**src/rtl/fetch_unit.sv**
```systemverilog
// Purpose: owns the PC and IR, runs the instruction-memory read and decodes the IR.
// Latency: a fetch takes at least 2 edges (do_fetch edge, then ack edge); the PC update takes 1 edge.
// Backpressure: busy stalls the FSM while a read is in flight; a missing ack times out and sets a sticky fault.
module fetch_unit #(
  parameter int                    WORD_SIZE    = 16,
  parameter int                    NIB_SIZE     = 4,
  parameter logic [WORD_SIZE-1:0]  RESET_VECTOR = 16'h0000,
  parameter int                    TIMEOUT      = 15
) (
  input  logic                 clk,
  input  logic                 rst_n,
  input  logic                 do_fetch,
  input  logic                 do_next,
  input  logic                 do_reset,
  input  logic [WORD_SIZE-1:0] jump_target,
  input  logic                 br_taken,
  output logic                 mem_req,
  output logic [WORD_SIZE-1:0] mem_addr,
  input  logic [WORD_SIZE-1:0] mem_rdata,
  input  logic                 mem_ack,
  output logic                 busy,
  output logic                 fault,
  output logic [WORD_SIZE-1:0] pc,
  output logic [WORD_SIZE-1:0] ir,
  output logic [NIB_SIZE-1:0]  opcode,
  output logic                 isaluop,
  output logic [NIB_SIZE-1:0]  rd,
  output logic [NIB_SIZE-1:0]  rs1,
  output logic [NIB_SIZE-1:0]  rs2,
  output logic [7:0]           imm8
);

  localparam logic       ST_IDLE = 1'b0;
  localparam logic       ST_BUSY = 1'b1;

  // Only the control-flow opcodes matter here; 8..13 are loads/stores/IO and
  // simply advance the PC like ALU ops (0..7).
  localparam logic [NIB_SIZE-1:0] OP_JMP = 4'd14;
  localparam logic [NIB_SIZE-1:0] OP_BR  = 4'd15;

  // Last count value of a BUSY stretch before the read is abandoned.
  localparam logic [7:0] CNT_LAST = 8'(TIMEOUT - 1);

  logic                 state;
  logic [7:0]           cnt;
  logic [WORD_SIZE-1:0] pc_next;
  logic [WORD_SIZE-1:0] br_offset;

  // The request is exactly the BUSY state, so an async reset drops it at once.
  assign mem_req  = (state == ST_BUSY);
  assign busy     = (state == ST_BUSY);
  assign mem_addr = pc;

  assign opcode  = ir[WORD_SIZE-1 -: NIB_SIZE];
  assign isaluop = ~ir[WORD_SIZE-1];
  assign rd      = ir[3*NIB_SIZE-1 -: NIB_SIZE];
  assign rs1     = ir[2*NIB_SIZE-1 -: NIB_SIZE];
  assign rs2     = ir[NIB_SIZE-1:0];
  assign imm8    = ir[7:0];

  assign br_offset = {{(WORD_SIZE-8){ir[7]}}, ir[7:0]};

  // Next-PC selection from the current opcode; all sums wrap modulo 2^WORD_SIZE.
  always_comb begin
    pc_next = pc + 1'b1;
    if (opcode == OP_JMP) begin
      pc_next = jump_target;
    end else if (opcode == OP_BR && br_taken) begin
      pc_next = pc + 1'b1 + br_offset;
    end
  end

  // Fetch FSM, timeout counter, IR capture and sticky fault.
  always_ff @(posedge clk or negedge rst_n) begin
    if (!rst_n) begin
      state <= ST_IDLE;
      cnt   <= '0;
      ir    <= '0;
      fault <= 1'b0;
    end else if (do_reset) begin
      state <= ST_IDLE;
      cnt   <= '0;
      ir    <= '0;
      fault <= 1'b0;
    end else begin
      case (state)
        ST_IDLE: begin
          cnt <= '0;
          // A simultaneous do_next wins; the fetch is dropped.
          if (do_fetch && !do_next) begin
            state <= ST_BUSY;
          end
        end
        default: begin
          if (mem_ack) begin
            ir    <= mem_rdata;
            cnt   <= '0;
            state <= ST_IDLE;
          end else if (cnt == CNT_LAST) begin
            fault <= 1'b1;
            cnt   <= '0;
            state <= ST_IDLE;
          end else begin
            cnt <= cnt + 1'b1;
          end
        end
      endcase
    end
  end

  // PC advances only on do_next in IDLE, keeping mem_addr stable during a read.
  always_ff @(posedge clk or negedge rst_n) begin
    if (!rst_n) begin
      pc <= RESET_VECTOR;
    end else if (do_reset) begin
      pc <= RESET_VECTOR;
    end else if (state == ST_IDLE && do_next) begin
      pc <= pc_next;
    end
  end

endmodule

```
**config.mk**
```make
export PLATFORM = ihp-sg13g2
export DESIGN_NAME = fetch_unit
export DESIGN_NICKNAME = d
export VERILOG_FILES = /design/src/rtl/fetch_unit.sv
export SDC_FILE = /design/constraint.sdc
export NUM_CORES = 1
export LEC_CHECK = 0
export ABC_AREA = 1
export BUFFER_PORTS_ARGS = -buffer_cell sg13g2_buf_1
export CAP_MARGIN = 5
export CORE_ASPECT_RATIO = 0.6
export CORE_MARGIN = 20
export CORE_UTILIZATION = 45
export DETAILED_ROUTE_END_ITERATION = 8
export GPL_TIMING_DRIVEN = 0
export MAX_ROUTING_LAYER = Metal4
export PLACE_DENSITY_LB_ADDON = 0.3
export SETUP_SLACK_MARGIN = 0.1
export SLEW_MARGIN = 0
export SYNTH_ARGS = -nofsm -noshare
export SYNTH_HDL_FRONTEND = slang
export SYNTH_SLANG_ARGS = --single-unit
```
**constraint.sdc**
```tcl
create_clock -name clk -period 3.5 [get_ports clk]
set_clock_uncertainty 0.2 [all_clocks]
set_input_delay 0.7 -clock clk [delete_from_list [all_inputs] [get_ports clk]]
set_output_delay 0.7 -clock clk [all_outputs]
set_load 0.01 [all_outputs]
```
Yosys cells after proc, flatten, opt, wreduce, memory -nomap -nowiden
Cells that the tools add are included.
- mux-type cells: 20
- reduce and logical (&&, ||, !) cells: 10
- $add $sub $neg: 3
- bitwise gates (word level): 2
- equal/unequal tests: 4
- operators with widths (operator ; number):
    16-bit two-way mux ; 7
    8-bit two-way mux ; 4
    16-bit by 1-bit adder with 16-bit output, second input constant ; 1
    16-bit adder ; 1
    1-bit two-way mux ; 9
    8-bit by 1-bit adder with 8-bit output, second input constant ; 1
    4-bit == test, second input constant ; 2
    8-bit by 4-bit == test with 1-bit output, second input constant ; 1
    2-bit nonzero test ; 4
    1-bit logical AND ; 3
    3-bit AND reduction ; 1
    2-bit inequality test, second input constant ; 1
    1-bit NOT ; 2
    2-bit AND reduction ; 1
    1-bit logical NOT ; 1
- word-level logic and storage cells: 44
- output and inout port bits: 76
- register bits: 42

Logic depth before layout (Yosys ltp)
Gate-level depths: netlist of the first run.
- word-level depth: 6
- gate-level depth with buffers: 25
- mapped depth without buffers: 25

Worst setup path before layout of the first run
Ideal clock, no wire load.
- path type: register -> register
- from: reg pc[0], in the netlist mem_addr[0]
- to: reg pc[15], in the netlist mem_addr[15]
- stages on the path, launching flop included: 24
- data required time: 3.181 ns
- setup slack: 1.285 ns
- period minus slack after synthesis: 2.215 ns
- arrival: 1.895 ns
- cell sequence: dfrbpq_1 nand3_1 nor2_2 nand2_2 nor2_2 nand2_2 nor2_2 nand2_2 nor2_2 inv_2 nor2_2 inv_2 nor2_2 inv_2 nor3_2 xor2_1 nor2_1 nor3_2 nor2b_2 nand2_1 nand2_1 nand3_1 nand2_1 nand2_1
- cells in the longest elaborated chain, start to end: 6
- ends and longest elaborated chain (what ; line ; source):
    start: declaration ; 23 ; output logic [WORD_SIZE-1:0] pc,
    start signal: assignment ; 118 ; pc <= pc_next;
    16-bit by 1-bit adder with 16-bit output (*) ; 65, 69 ;
    16-bit adder ; 69 ; pc_next = pc + 1'b1 + br_offset;
    16-bit two-way mux (*) ; 68 ; end else if (opcode == OP_BR && br_taken) begin
    16-bit two-way mux (*) ; 66 ; if (opcode == OP_JMP) begin
    16-bit two-way mux (*) ; 117 ; end else if (state == ST_IDLE && do_next) begin
    16-bit two-way mux (*) ; 115 ; end else if (do_reset) begin
Every way passes the cells marked *; elsewhere a longest branch is shown, timed or not. The select of a mux whose other input is x is not followed.
A chain may end at the register's enable or synchronous reset.

Final worst setup path of the first run
- from: reg pc[0], in the netlist mem_addr[0]
- to: reg pc[14], in the netlist mem_addr[14]
The elaborated chain is that of the path after synthesis.

==> metrics.md, run 1 <==
| Metric | Value |
|---|---|
| Die extent in y | 124 um |
| Grt ovf | 0 |
| Area of the multi-input gates | 2570 um2 |
| N_diodes | 0 |
| Yosys Warn Count | 1 |
| Metal3 WL | 6960 um |
| Clk sinks | 42 |
| Setup violators final | 0 |
| Pwr/cell area | 163 nW/um2 |
| Global-route usage over all layers | 0.116 |
| Yosys reg bits | 42 |
| Max-fanout violation count | 0 |
| Maximum fanout along the worst path | 8 |
| Post-synthesis cell count | 434 |
| Wire per inst | 23.6 um |
| Placer Congestion | 0.729 |
| Leakage power | 0.311 uW |
| First-pass GRT wire length | 21,300 um |
| Clk buf depth | 2 |
| Multiplexer share of the synthesized area | 0 |
| Hold buffer count at cts | 0 |
| Core area | 11,100 um2 |
| Die area | 22,500 um2 |
| Critical Path End | mem_addr[14] |
| Post-Route Setup TNS | 0 ns |
| Crit share post-route | 0.782 |
| Cts repair resizes | 0 |
| Syn Std Cell Area | 5340 um2 |
| Cts bufs inserted | 9 |
| Pin count of the biggest net entering global routing | 9 |
| Post-synth cell types | 26 |
| Routed Metal2 length | 6500 um |
| DRT Wirelength | 13,700 um |
| Std-Cell Rows | 21 |
| Avg Cell Area, Syn | 12.3 um2 |
| Skew-Pair Late Insertion Delay | 0.17 ns |
| Critical path arrival | 2.60 ns |
| Tightest Hold Check Type | flip-flop to flip-flop |
| Residual DRC count | 0 |
| Vias in the first global route | 3,201 |
| Metal4 wire length | 228 um |
| Fin. Hold Viols | 0 |
| Port Buffers | 114 |
| R2R Path End | mem_addr[14] |
| DP HPWL | 11,500 um |
| CTS root buf | buf_8 |
| Placed insts | 565 |
| Via-per-instance ratio | 5.22 |
| Routed vias | 3,028 |
| Num tapcells | 0 |
| H-tree depth | 3 |
| MaxCap Viol Count | 0 |
| Max-slew headroom | 0.897 |
| Post-synthesis simple-gate area fraction | 0.275 |
| Detailed Route Iter0 Violations | 109 |
| Finished Layout Cells | 580 |
| Seq. cell area | 2060 um2 |
| Overall Power | 1070 uW |
| CTS tree | built |
| DR pass1 iterations | 4 |
| Largest family of logic cells by synthesized area | simple AND/OR/NAND/NOR gates |
| Antenna-violating nets left | 0 |
| FMAX | 0.365 GHz |
| Layout Nets | 615 |
| Crit path time final | 2.74 ns |
| Max Slew Vio Count | 0 |
| Critical Path End Type | flip-flop |
| Worst Path Required | 3.36 ns |
| Setup CP Type | flip-flop to flip-flop |
| Post-CTS setup repair buffer count | 0 |
| Fill count | 646 |
| Worst R2R Path Depth | 23 |
| Peak VDD IR | 4.19 mV |
| Clk slew on worst S/H paths | 0.03 ns |
| Slew @ Worst Pin | 0.260 ns |
| RSZ-0062 raised after global routing | false |
| Critical Path Source | mem_addr[0] |
| Status | completed |
| Ports | 115 |
| Area Growth Syn to Fin | 22.4% |
| Syn Nets | 473 |
| Initial Util | 0.480 |
| Initial antenna violation count | 0 |
| Compound-Gate Fraction of Synth Area | 0.130 |
| XOR/XNOR share of the synthesized area | 0.0762 |
| Worst setup SP type | flip-flop |
| R2R Setup Slk | 0.76 ns |
| Seq/Total Area, Yosys | 0.386 |
| Reg-to-Reg Start | mem_addr[0] |
| Chip Width | 181 um |
| Share of layout cells above drive strength 1 | 0.0483 |
-- final cells by class --
cell class | count | share of cell area
plain buffers | 51 | 0.0572
inverters | 61 | 0.0517
repair buffers | 131 | 0.146
clock buffers | 9 | 0.0325
flip-flops and latches | 42 | 0.315
clock inverters | 6 | 0.00500
multi-input cells | 280 | 0.393
-- flip-flops by register name (all words and copies together), names as in the netlist --
| signal | count |
|---|---|
| ir | 16 |
| mem_addr | 16 |
| cnt | 8 |
| busy | 1 |
| fault | 1 |
-- routing by layer --
| metal | up-vias | share of wire | global-route usage |
|---|---|---|---|
| Metal2 | 1336 | 0.47 | 0.181 |
| Metal1 | 1644 | - | - |
| Metal5 | - | 0 | - |
| Metal3 | 48 | 0.51 | 0.155 |
| Metal4 | 0 | 0.017 | 0 |
-- worst min path at each step --
stage / cells past startpoint / start / slack (ns) / endpoint
after floorplan: 1 / cnt[0] / 0.06 / cnt[0]
after global placement: 1 / cnt[0] / 0.07 / cnt[0]
after detailed placement: 1 / cnt[0] / 0.07 / cnt[0]
after CTS: 1 / cnt[0] / 0.08 / cnt[0]
after global routing: 1 / cnt[0] / 0.11 / cnt[0]
final: 1 / cnt[0] / 0.09 / cnt[0]
-- per-stage QoR --
stage          setup slack (ns)  hold slack, ns   util  instance area (um2)
4_1_cts                   0.790          0.0840  0.587                 6530
6_report                  0.763          0.0888  0.587                 6530
5_1_grt                   0.456           0.111  0.587                 6530
3_3_place_gp              0.948          0.0725  0.554                 6160
2_1_floorplan              1.29          0.0587      -                 5340
3_5_place_dp              0.801          0.0748  0.565                 6290
-- worst max-delay path, cell delays in order (launching register included) --
cell and delay [ns]:
dfrbpq_1 0.27, nand3_1 0.28, nand3_1 0.12, nand2_1 0.11, o21ai_1 0.19, nand2_1 0.09
nand2_1 0.07, nand2_1 0.10, nand3_1 0.09, nand3_1 0.12, nand2_1 0.06, nand2_1 0.10
nand2b_1 0.07, nand2_1 0.06, nand2b_1 0.07, nand3_1 0.08, nand2_1 0.07, nand2_1 0.07
nand2_1 0.08, nand2_1 0.06, nand2_1 0.05, nand3_1 0.11, nand2_1 0.06, nand2_1 0.04
-- placed cells by master (no fill, tap or decap) --
master / instances
nor4_1: 1
a22oi_1: 4
nand4_1: 1
buf_1: 180
inv_1: 64
inv_2: 3
o21ai_1: 48
nor2b_2: 1
nand3b_1: 2
a21o_1: 5
nor2_1: 37
nor3_2: 2
nor3_1: 9
nand2_2: 4
or4_1: 1
buf_8: 9
nand2b_1: 9
xor2_1: 6
buf_2: 2
nor2b_1: 8
nand3_1: 20
nand2_1: 78
a21oi_2: 1
dfrbpq_1: 42
a21oi_1: 15
nor2_2: 6
xnor2_1: 22
-- synthesized netlist by cell type --
cell,number,area share
nor2b_2,1,0.0024
nand2_1,78,0.11
nor3_1,9,0.015
xor2_1,6,0.016
inv_1,58,0.059
a22oi_1,4,0.0081
or4_1,1,0.0027
nor2_1,37,0.050
nor2_2,6,0.012
a21oi_2,1,0.0027
a21o_1,5,0.012
a21oi_1,15,0.026
nor4_1,1,0.0020
buf_1,49,0.067
inv_2,3,0.0041
nor2b_1,8,0.014
nand2_2,4,0.0082
buf_2,2,0.0034
xnor2_1,22,0.060
nand2b_1,9,0.015
nand3b_1,2,0.0048
o21ai_1,48,0.082
nand4_1,1,0.0020
nor3_2,2,0.0061
nand3_1,20,0.034
dfrbpq_1,42,0.39
-- where the power goes --
group          internal (uW)  switching [uW]
Sequential               660            6.03
Combinational           28.0            45.8
Clock                    194             132
-- cell families (layout without fill, tap and decap cells) --
logic type / Yosys count / in the layout
AOI/OAI and AO/OA: 73 / 73
xor gates and xnor gates: 28 / 28
buffers and inverters: 112 / 258
DFF: 42 / 42
and+or+nand+nor: 179 / 179
Note: power is estimated with default switching activity, not from simulation.
==> run 2: changes to the inputs <==
- ABC_AREA: 1 -> 0
- clock period: 3.5 -> 2.3 ns (I/O delays scaled with it)
==> run 2 against run 1 <==
Net effect:
- the run now ends with setup timing unresolved
- largest power group unchanged
- area after synthesis increased by 13%
- fmax increased by 7.0%
- critical endpoint is now mem_addr[5]
- utilization increased by 4.2 points
- critical path depth increased by 2
- wire length increased by 25%
- register-to-register slack got worse by 1.0 ns
- hold slack improved by 0.0084 ns
- flip-flop and latch count unchanged
- total power increased by 56%
- cell count increased by 12%
- clock power increased by 56%
- non-clock buffer count increased by 78
==> metrics.md, run 2 <==
| Metric | Value |
|---|---|
| Yosys Warn Count | 1 |
| Wire per inst | 26.5 um |
| Syn Nets | 492 |
| Finished Layout Cells | 647 |
| Post-synthesis cell count | 453 |
| Fill count | 665 |
| Top cell type's share of synthesized area | 0.342 |
| DR pass1 iterations | 4 |
| FMAX | 0.391 GHz |
| Max-slew headroom | 0.812 |
| Leakage power | 0.333 uW |
| Slew @ Worst Pin | 0.472 ns |
| Yosys top cell by area | dfrbpq_1 |
| MaxCap Viol Count | 0 |
| Most common cell after layout, fill and taps aside | buf_1 |
| Crit share post-route | 1.11 |
| CTS tree | built |
| Port Buffers | 114 |
| Crit path time final | 2.56 ns |
| N_diodes | 0 |
| DRT Wirelength | 17,200 um |
| Chip Width | 189 um |
| Synth top area cells | dfrbpq_1 34%, buf_1 8.8%, nand2_1 7.1% |
| Yosys reg bits | 42 |
| Setup violators final | 9 |
| Avg Cell Area, Syn | 13.3 um2 |
| First-pass GRT wire length | 25,800 um |
| Layout Nets | 682 |
| Area of the multi-input gates | 3190 um2 |
| H-tree depth | 3 |
| Setup CP Type | flip-flop to flip-flop |
| Area Growth Syn to Fin | 29.5% |
| Post-synth cell types | 32 |
| Critical path arrival | 2.41 ns |
| Num tapcells | 0 |
| Vias in the first global route | 3,828 |
| Seq/Total Area, Yosys | 0.342 |
| CTS root buf | buf_8 |
| Via-per-instance ratio | 5.99 |
| Std-Cell Rows | 22 |
| Max-fanout violation count | 0 |
| Failing checks | setup timing |
| Clk sinks | 42 |
| Residual DRC count | 0 |
| Routed vias | 3,878 |
| DP Worst Slack | -0.472 ns |
| Most common cell in the netlist | buf_1 |
| RSZ-0062 raised after global routing | true |
| Pwr/cell area | 213 nW/um2 |
| Fin. Hold Viols | 0 |
| Commonest non-fill, non-tap cells in the layout | 234 x buf_1, 59 x nand2_1, 41 x dfrbpq_1, 37 x o21ai_1, 33 x a21oi_1 |
| Die extent in y | 130 um |
| Pin count of the biggest net entering global routing | 9 |
| Grt ovf | 0 |
| Initial Util | 0.486 |
| Worst Path Required | 2.16 ns |
| Core area | 12,400 um2 |
| Ports | 115 |
| Peak VDD IR | 3.72 mV |
| Syn Std Cell Area | 6010 um2 |
| Seq. cell area | 2060 um2 |
| Max Slew Vio Count | 0 |
| Cts bufs inserted | 9 |
| Detailed Route Iter0 Violations | 193 |
| Placer Congestion | 0.710 |
| Antenna-violating nets left | 0 |
| Status | finished with violations |
| Share of layout cells above drive strength 1 | 0.0680 |
| Skew-Pair Late Insertion Delay | 0.18 ns |
| Die area | 24,500 um2 |
| Global-route usage over all layers | 0.129 |
| Clk buf depth | 2 |
| DP HPWL | 13,100 um |
| Ys flop type | dfrbpq_1 |
| Final worst slack | -0.257 ns |
| Tightest Hold Check Type | flip-flop to flip-flop |
| Initial antenna violation count | 0 |
| Synth cell count leaders | 73 x buf_1, 59 x nand2_1, 42 x dfrbpq_1, 37 x o21ai_1, 33 x a21oi_1 |
| Worst setup SP type | flip-flop |
| Placed insts | 596 |
| Critical Path End Type | flip-flop |
| Maximum fanout along the worst path | 5 |
| Clk slew on worst S/H paths | 0.03 ns |
==> run 2: area by class of cell <==
cell class              count  area share
plain buffers              80      0.0878
multi-input cells         314       0.409
flip-flops and latches     42       0.264
inverters                  16      0.0112
repair buffers            180       0.196
clock buffers               9      0.0273
clock inverters             6     0.00419
==> run 2: power breakdown <==
part	total, uW	switching, uW	internal [uW]
combinational	140	81.1	58.6
sequential	1010	6.73	1000
clock	509	214	296
total	1660	301	1360
==> run 2: worst paths after layout <==
check | startpoint | end | slack, ns | depth (start not counted)
max in group asynchronous | rst_n | ir[12] | 0.55 | 5
worst min-delay path | fault | fault | 0.1 | 2
worst max-delay path | mem_addr[0] | mem_addr[5] | -0.26 | 25
min in group asynchronous | rst_n | mem_addr[8] | 0.49 | 2
worst max register to register | mem_addr[0] | mem_addr[5] | -0.26 | 25
worst min register to register | fault | fault | 0.1 | 2
==> run 2: cells by family (layout without fill, tap and decap cells) <==
| family | after synthesis | after routing | synth area share |
|---|---|---|---|
| AND/OR/NAND/NOR | 174 | 174 | 0.260 |
| XOR/XNOR | 31 | 31 | 0.0748 |
| buffers and inverters | 97 | 291 | 0.128 |
| flip-flops | 42 | 42 | 0.342 |
| multiplexers | 8 | 8 | 0.0241 |
| AO/OA/AOI/OAI | 101 | 101 | 0.171 |
==> run 2: critical path, stage by stage (launching register included) <==
cell and delay, ns:
dfrbpq_2 0.19, buf_8 0.08, buf_16 0.07, and3_2 0.09, buf_8 0.07, or4_1 0.18
buf_8 0.09, o21ai_1 0.08, nand4_1 0.15, buf_1 0.10, buf_1 0.07, buf_1 0.06
buf_1 0.06, buf_1 0.06, buf_1 0.06, buf_1 0.07, buf_2 0.07, buf_2 0.07
buf_1 0.06, buf_1 0.06, buf_1 0.07, buf_2 0.08, xnor2_1 0.09, o21ai_1 0.09
a22oi_1 0.10, inv_1 0.04
==> run 2: layer usage <==
metal	share of wire	vias up	track usage	routed length, um
Metal1	-	1927	-	-
Metal2	0.45	1780	0.208	7800
Metal3	0.50	171	0.163	8590
Metal4	0.046	0	0.00134	784
Metal5	0	-	-	0
==> run 2: repair_timing <==
item,CTS,global route
setup buffers,28,9
pin swaps,19,13
gates resized for setup,20,13
hold buffers,0,0
endpoints found under the setup margin,9,10
==> run 2: stage by stage <==
stage	cell area (um2)	hold WS, ns	setup TNS [ns]	total power (uW)	utilization
global placement	6840	0.0805	-0.233	1140	0.553
global route	7790	0.118	-2.31	1700	0.629
detailed placement	7050	0.0858	-2.78	1150	0.570
floorplan	6010	0.0947	0	1080	-
finish	7790	0.0973	-1.04	1660	0.629
CTS	7670	0.0941	-0.519	1660	0.620
==> run 3: changes to the inputs <==
- ABC_AREA: 0 -> 1
- CORE_UTILIZATION: 45 -> 29
==> run 3 against run 2 <==
Net effect:
- the run still ends with setup timing unresolved
- sequential power about the same
- cell count down 0.31%
- first-iteration DRC count down 2.6%
- utilization down 23 points
- flip-flop and latch count unchanged
- critical endpoint is now mem_addr[1]
- largest power group unchanged
==> metrics.md, run 3 (synthesis gave the netlist of run 1 again) <==
| Metric | Value |
|---|---|
| Status | finished with violations |
| Failing checks | setup timing |
| Cts bufs inserted | 9 |
| Critical path's slowest cell | dfrbpq_2 |
| CTS root buf | buf_8 |
| Clk slew on worst S/H paths | 0.03 ns |
| CTS tree | built |
| GR Util Metal4 | 0 |
| Wire per inst | 24.6 um |
| DP HPWL | 12,300 um |
| Seq. cell area | 2060 um2 |
| Fin. Hold Viols | 0 |
| Setup CP Type | flip-flop to flip-flop |
| Critical Path End Type | flip-flop |
| Final worst slack | -0.0833 ns |
| Max-slew headroom | 0.878 |
| H-tree depth | 3 |
| Maximum fanout along the worst path | 5 |
| N_diodes | 0 |
| Initial antenna violation count | 0 |
| Post-Route Setup TNS | -0.0833 ns |
| Peak per-stage delay on the critical path | 0.19 ns |
| Setup violators final | 1 |
| Crit share post-route | 1.04 |
| Pwr/cell area | 234 nW/um2 |
| Tightest Hold Check Type | flip-flop to flip-flop |
| Routed vias | 3,315 |
| First-pass GRT wire length | 23,500 um |
| Clk sinks | 42 |
| Max Slew Vio Count | 0 |
| R2R Path End | mem_addr[1] |
| Slew @ Worst Pin | 0.305 ns |
| Chip Width | 215 um |
| Worst setup SP type | flip-flop |
| RSZ-0062 raised after global routing | true |
| Area Growth Syn to Fin | 34.3% |
| Die extent in y | 145 um |
| Core area | 17,800 um2 |
| Grt Metal3 use | 0.117 |
| Layout Nets | 680 |
| Pin count of the biggest net entering global routing | 9 |
| Placer Congestion | 0.656 |
| Die area | 31,200 um2 |
| MaxCap Viol Count | 0 |
| Peak VDD IR | 7.51 mV |
| Residual DRC count | 0 |
| Grt ovf | 0 |
| Initial Util | 0.299 |
| Overall Power | 1680 uW |
| Via-per-instance ratio | 5.14 |
| Leakage power | 0.692 uW |
| Antenna-violating nets left | 0 |
| Max-fanout violation count | 0 |
| Clk buf depth | 2 |
| Std-Cell Rows | 27 |
| Global-route usage over all layers | 0.0927 |
| Reg-to-Reg Start | mem_addr[0] |
| FMAX | 0.420 GHz |
| DRT Wirelength | 15,800 um |
| Worst R2R Path Depth | 28 |
| Port Buffers | 114 |
| DR pass1 iterations | 4 |
| Share of layout cells above drive strength 1 | 0.109 |
| Crit path time final | 2.38 ns |
| Min-Delay Endpoint | cnt[0] |
| Final core occ | 0.402 |
| Skew-Pair Late Insertion Delay | 0.18 ns |
| Most common cell after layout, fill and taps aside | buf_1 |
| Ports | 115 |
| GR Util Metal2 | 0.155 |
| Num tapcells | 0 |
| Detailed Route Iter0 Violations | 188 |
| Fill count | 1,180 |
| Vias in the first global route | 3,348 |
| Worst Path Required | 2.15 ns |
| Critical hold path startpoint | cnt[0] |
| Most used routing layer | Metal2 |
| Worst path most repeated cell | buf_1 |
| R2R Setup Slk | -0.08 ns |
| Area of the multi-input gates | 2680 um2 |
| Critical path arrival | 2.24 ns |
| Min-Delay Path Depth | 1 |
| Commonest non-fill, non-tap cells in the layout | 238 x buf_1, 63 x nand2_1, 61 x inv_1, 48 x o21ai_1, 39 x dfrbpq_1 |
-- run 3: worst max-delay path by stage --
stage                      startpoint            to  depth (start not counted)
after floorplan           mem_addr[1]  mem_addr[15]                         23
after global placement    mem_addr[1]  mem_addr[15]                         23
after detailed placement  mem_addr[1]  mem_addr[15]                         21
after CTS                 mem_addr[0]  mem_addr[15]                         23
after global routing      mem_addr[0]   mem_addr[1]                         28
final                     mem_addr[0]   mem_addr[1]                         28
-- run 3: worst max-delay path: cells and delay by family, from the launching register on --
kind	cells	cell delay [ns]
buf+inv	23	1.52
flops	1	0.19
xor+xnor	1	0.09
simple gates	3	0.20
compound gates	1	0.04
-- run 3: where the power goes --
part           internal [uW]  total [uW]  switching, uW
Clock                    295         504            208
Sequential              1000        1010           6.72
Combinational           71.9         164           91.6
Total                   1370        1680            307
-- run 3: routing by layer --
layer	up-vias	routed length, um
Metal1	1781	-
Metal2	1453	8000
Metal3	81	7540
Metal4	0	296
Metal5	-	0
-- run 3: final cells by class --
type	count	share of cell area
Inverter	61	0.0479
Buffer	51	0.0522
Multi-Input combinational cell	280	0.374
Clock buffer	9	0.0296
Clock inverter	6	0.00456
Timing Repair Buffer	196	0.204
Sequential cell	42	0.288
-- run 3: per-stage QoR --
| stage | area, um2 | instances | hold slack [ns] | worst slack, ns |
|---|---|---|---|---|
| final | 7170 | 645 | 0.0897 | -0.0833 |
| after global routing | 7170 | 645 | 0.105 | -0.253 |
| after CTS | 6970 | 628 | 0.0969 | -0.0214 |
| after detailed placement | 6280 | 564 | 0.0873 | -0.251 |
| after global placement | 6170 | 548 | 0.0799 | -0.205 |
| after floorplan | 5340 | 434 | 0.0587 | 0.108 |
-- run 3: repair_timing --
action	4_1_cts	5_1_grt
setup buffers	49	17
setup endpoints to repair	5	7
pin swaps	27	27
hold buffers	0	0
resized for setup	24	16
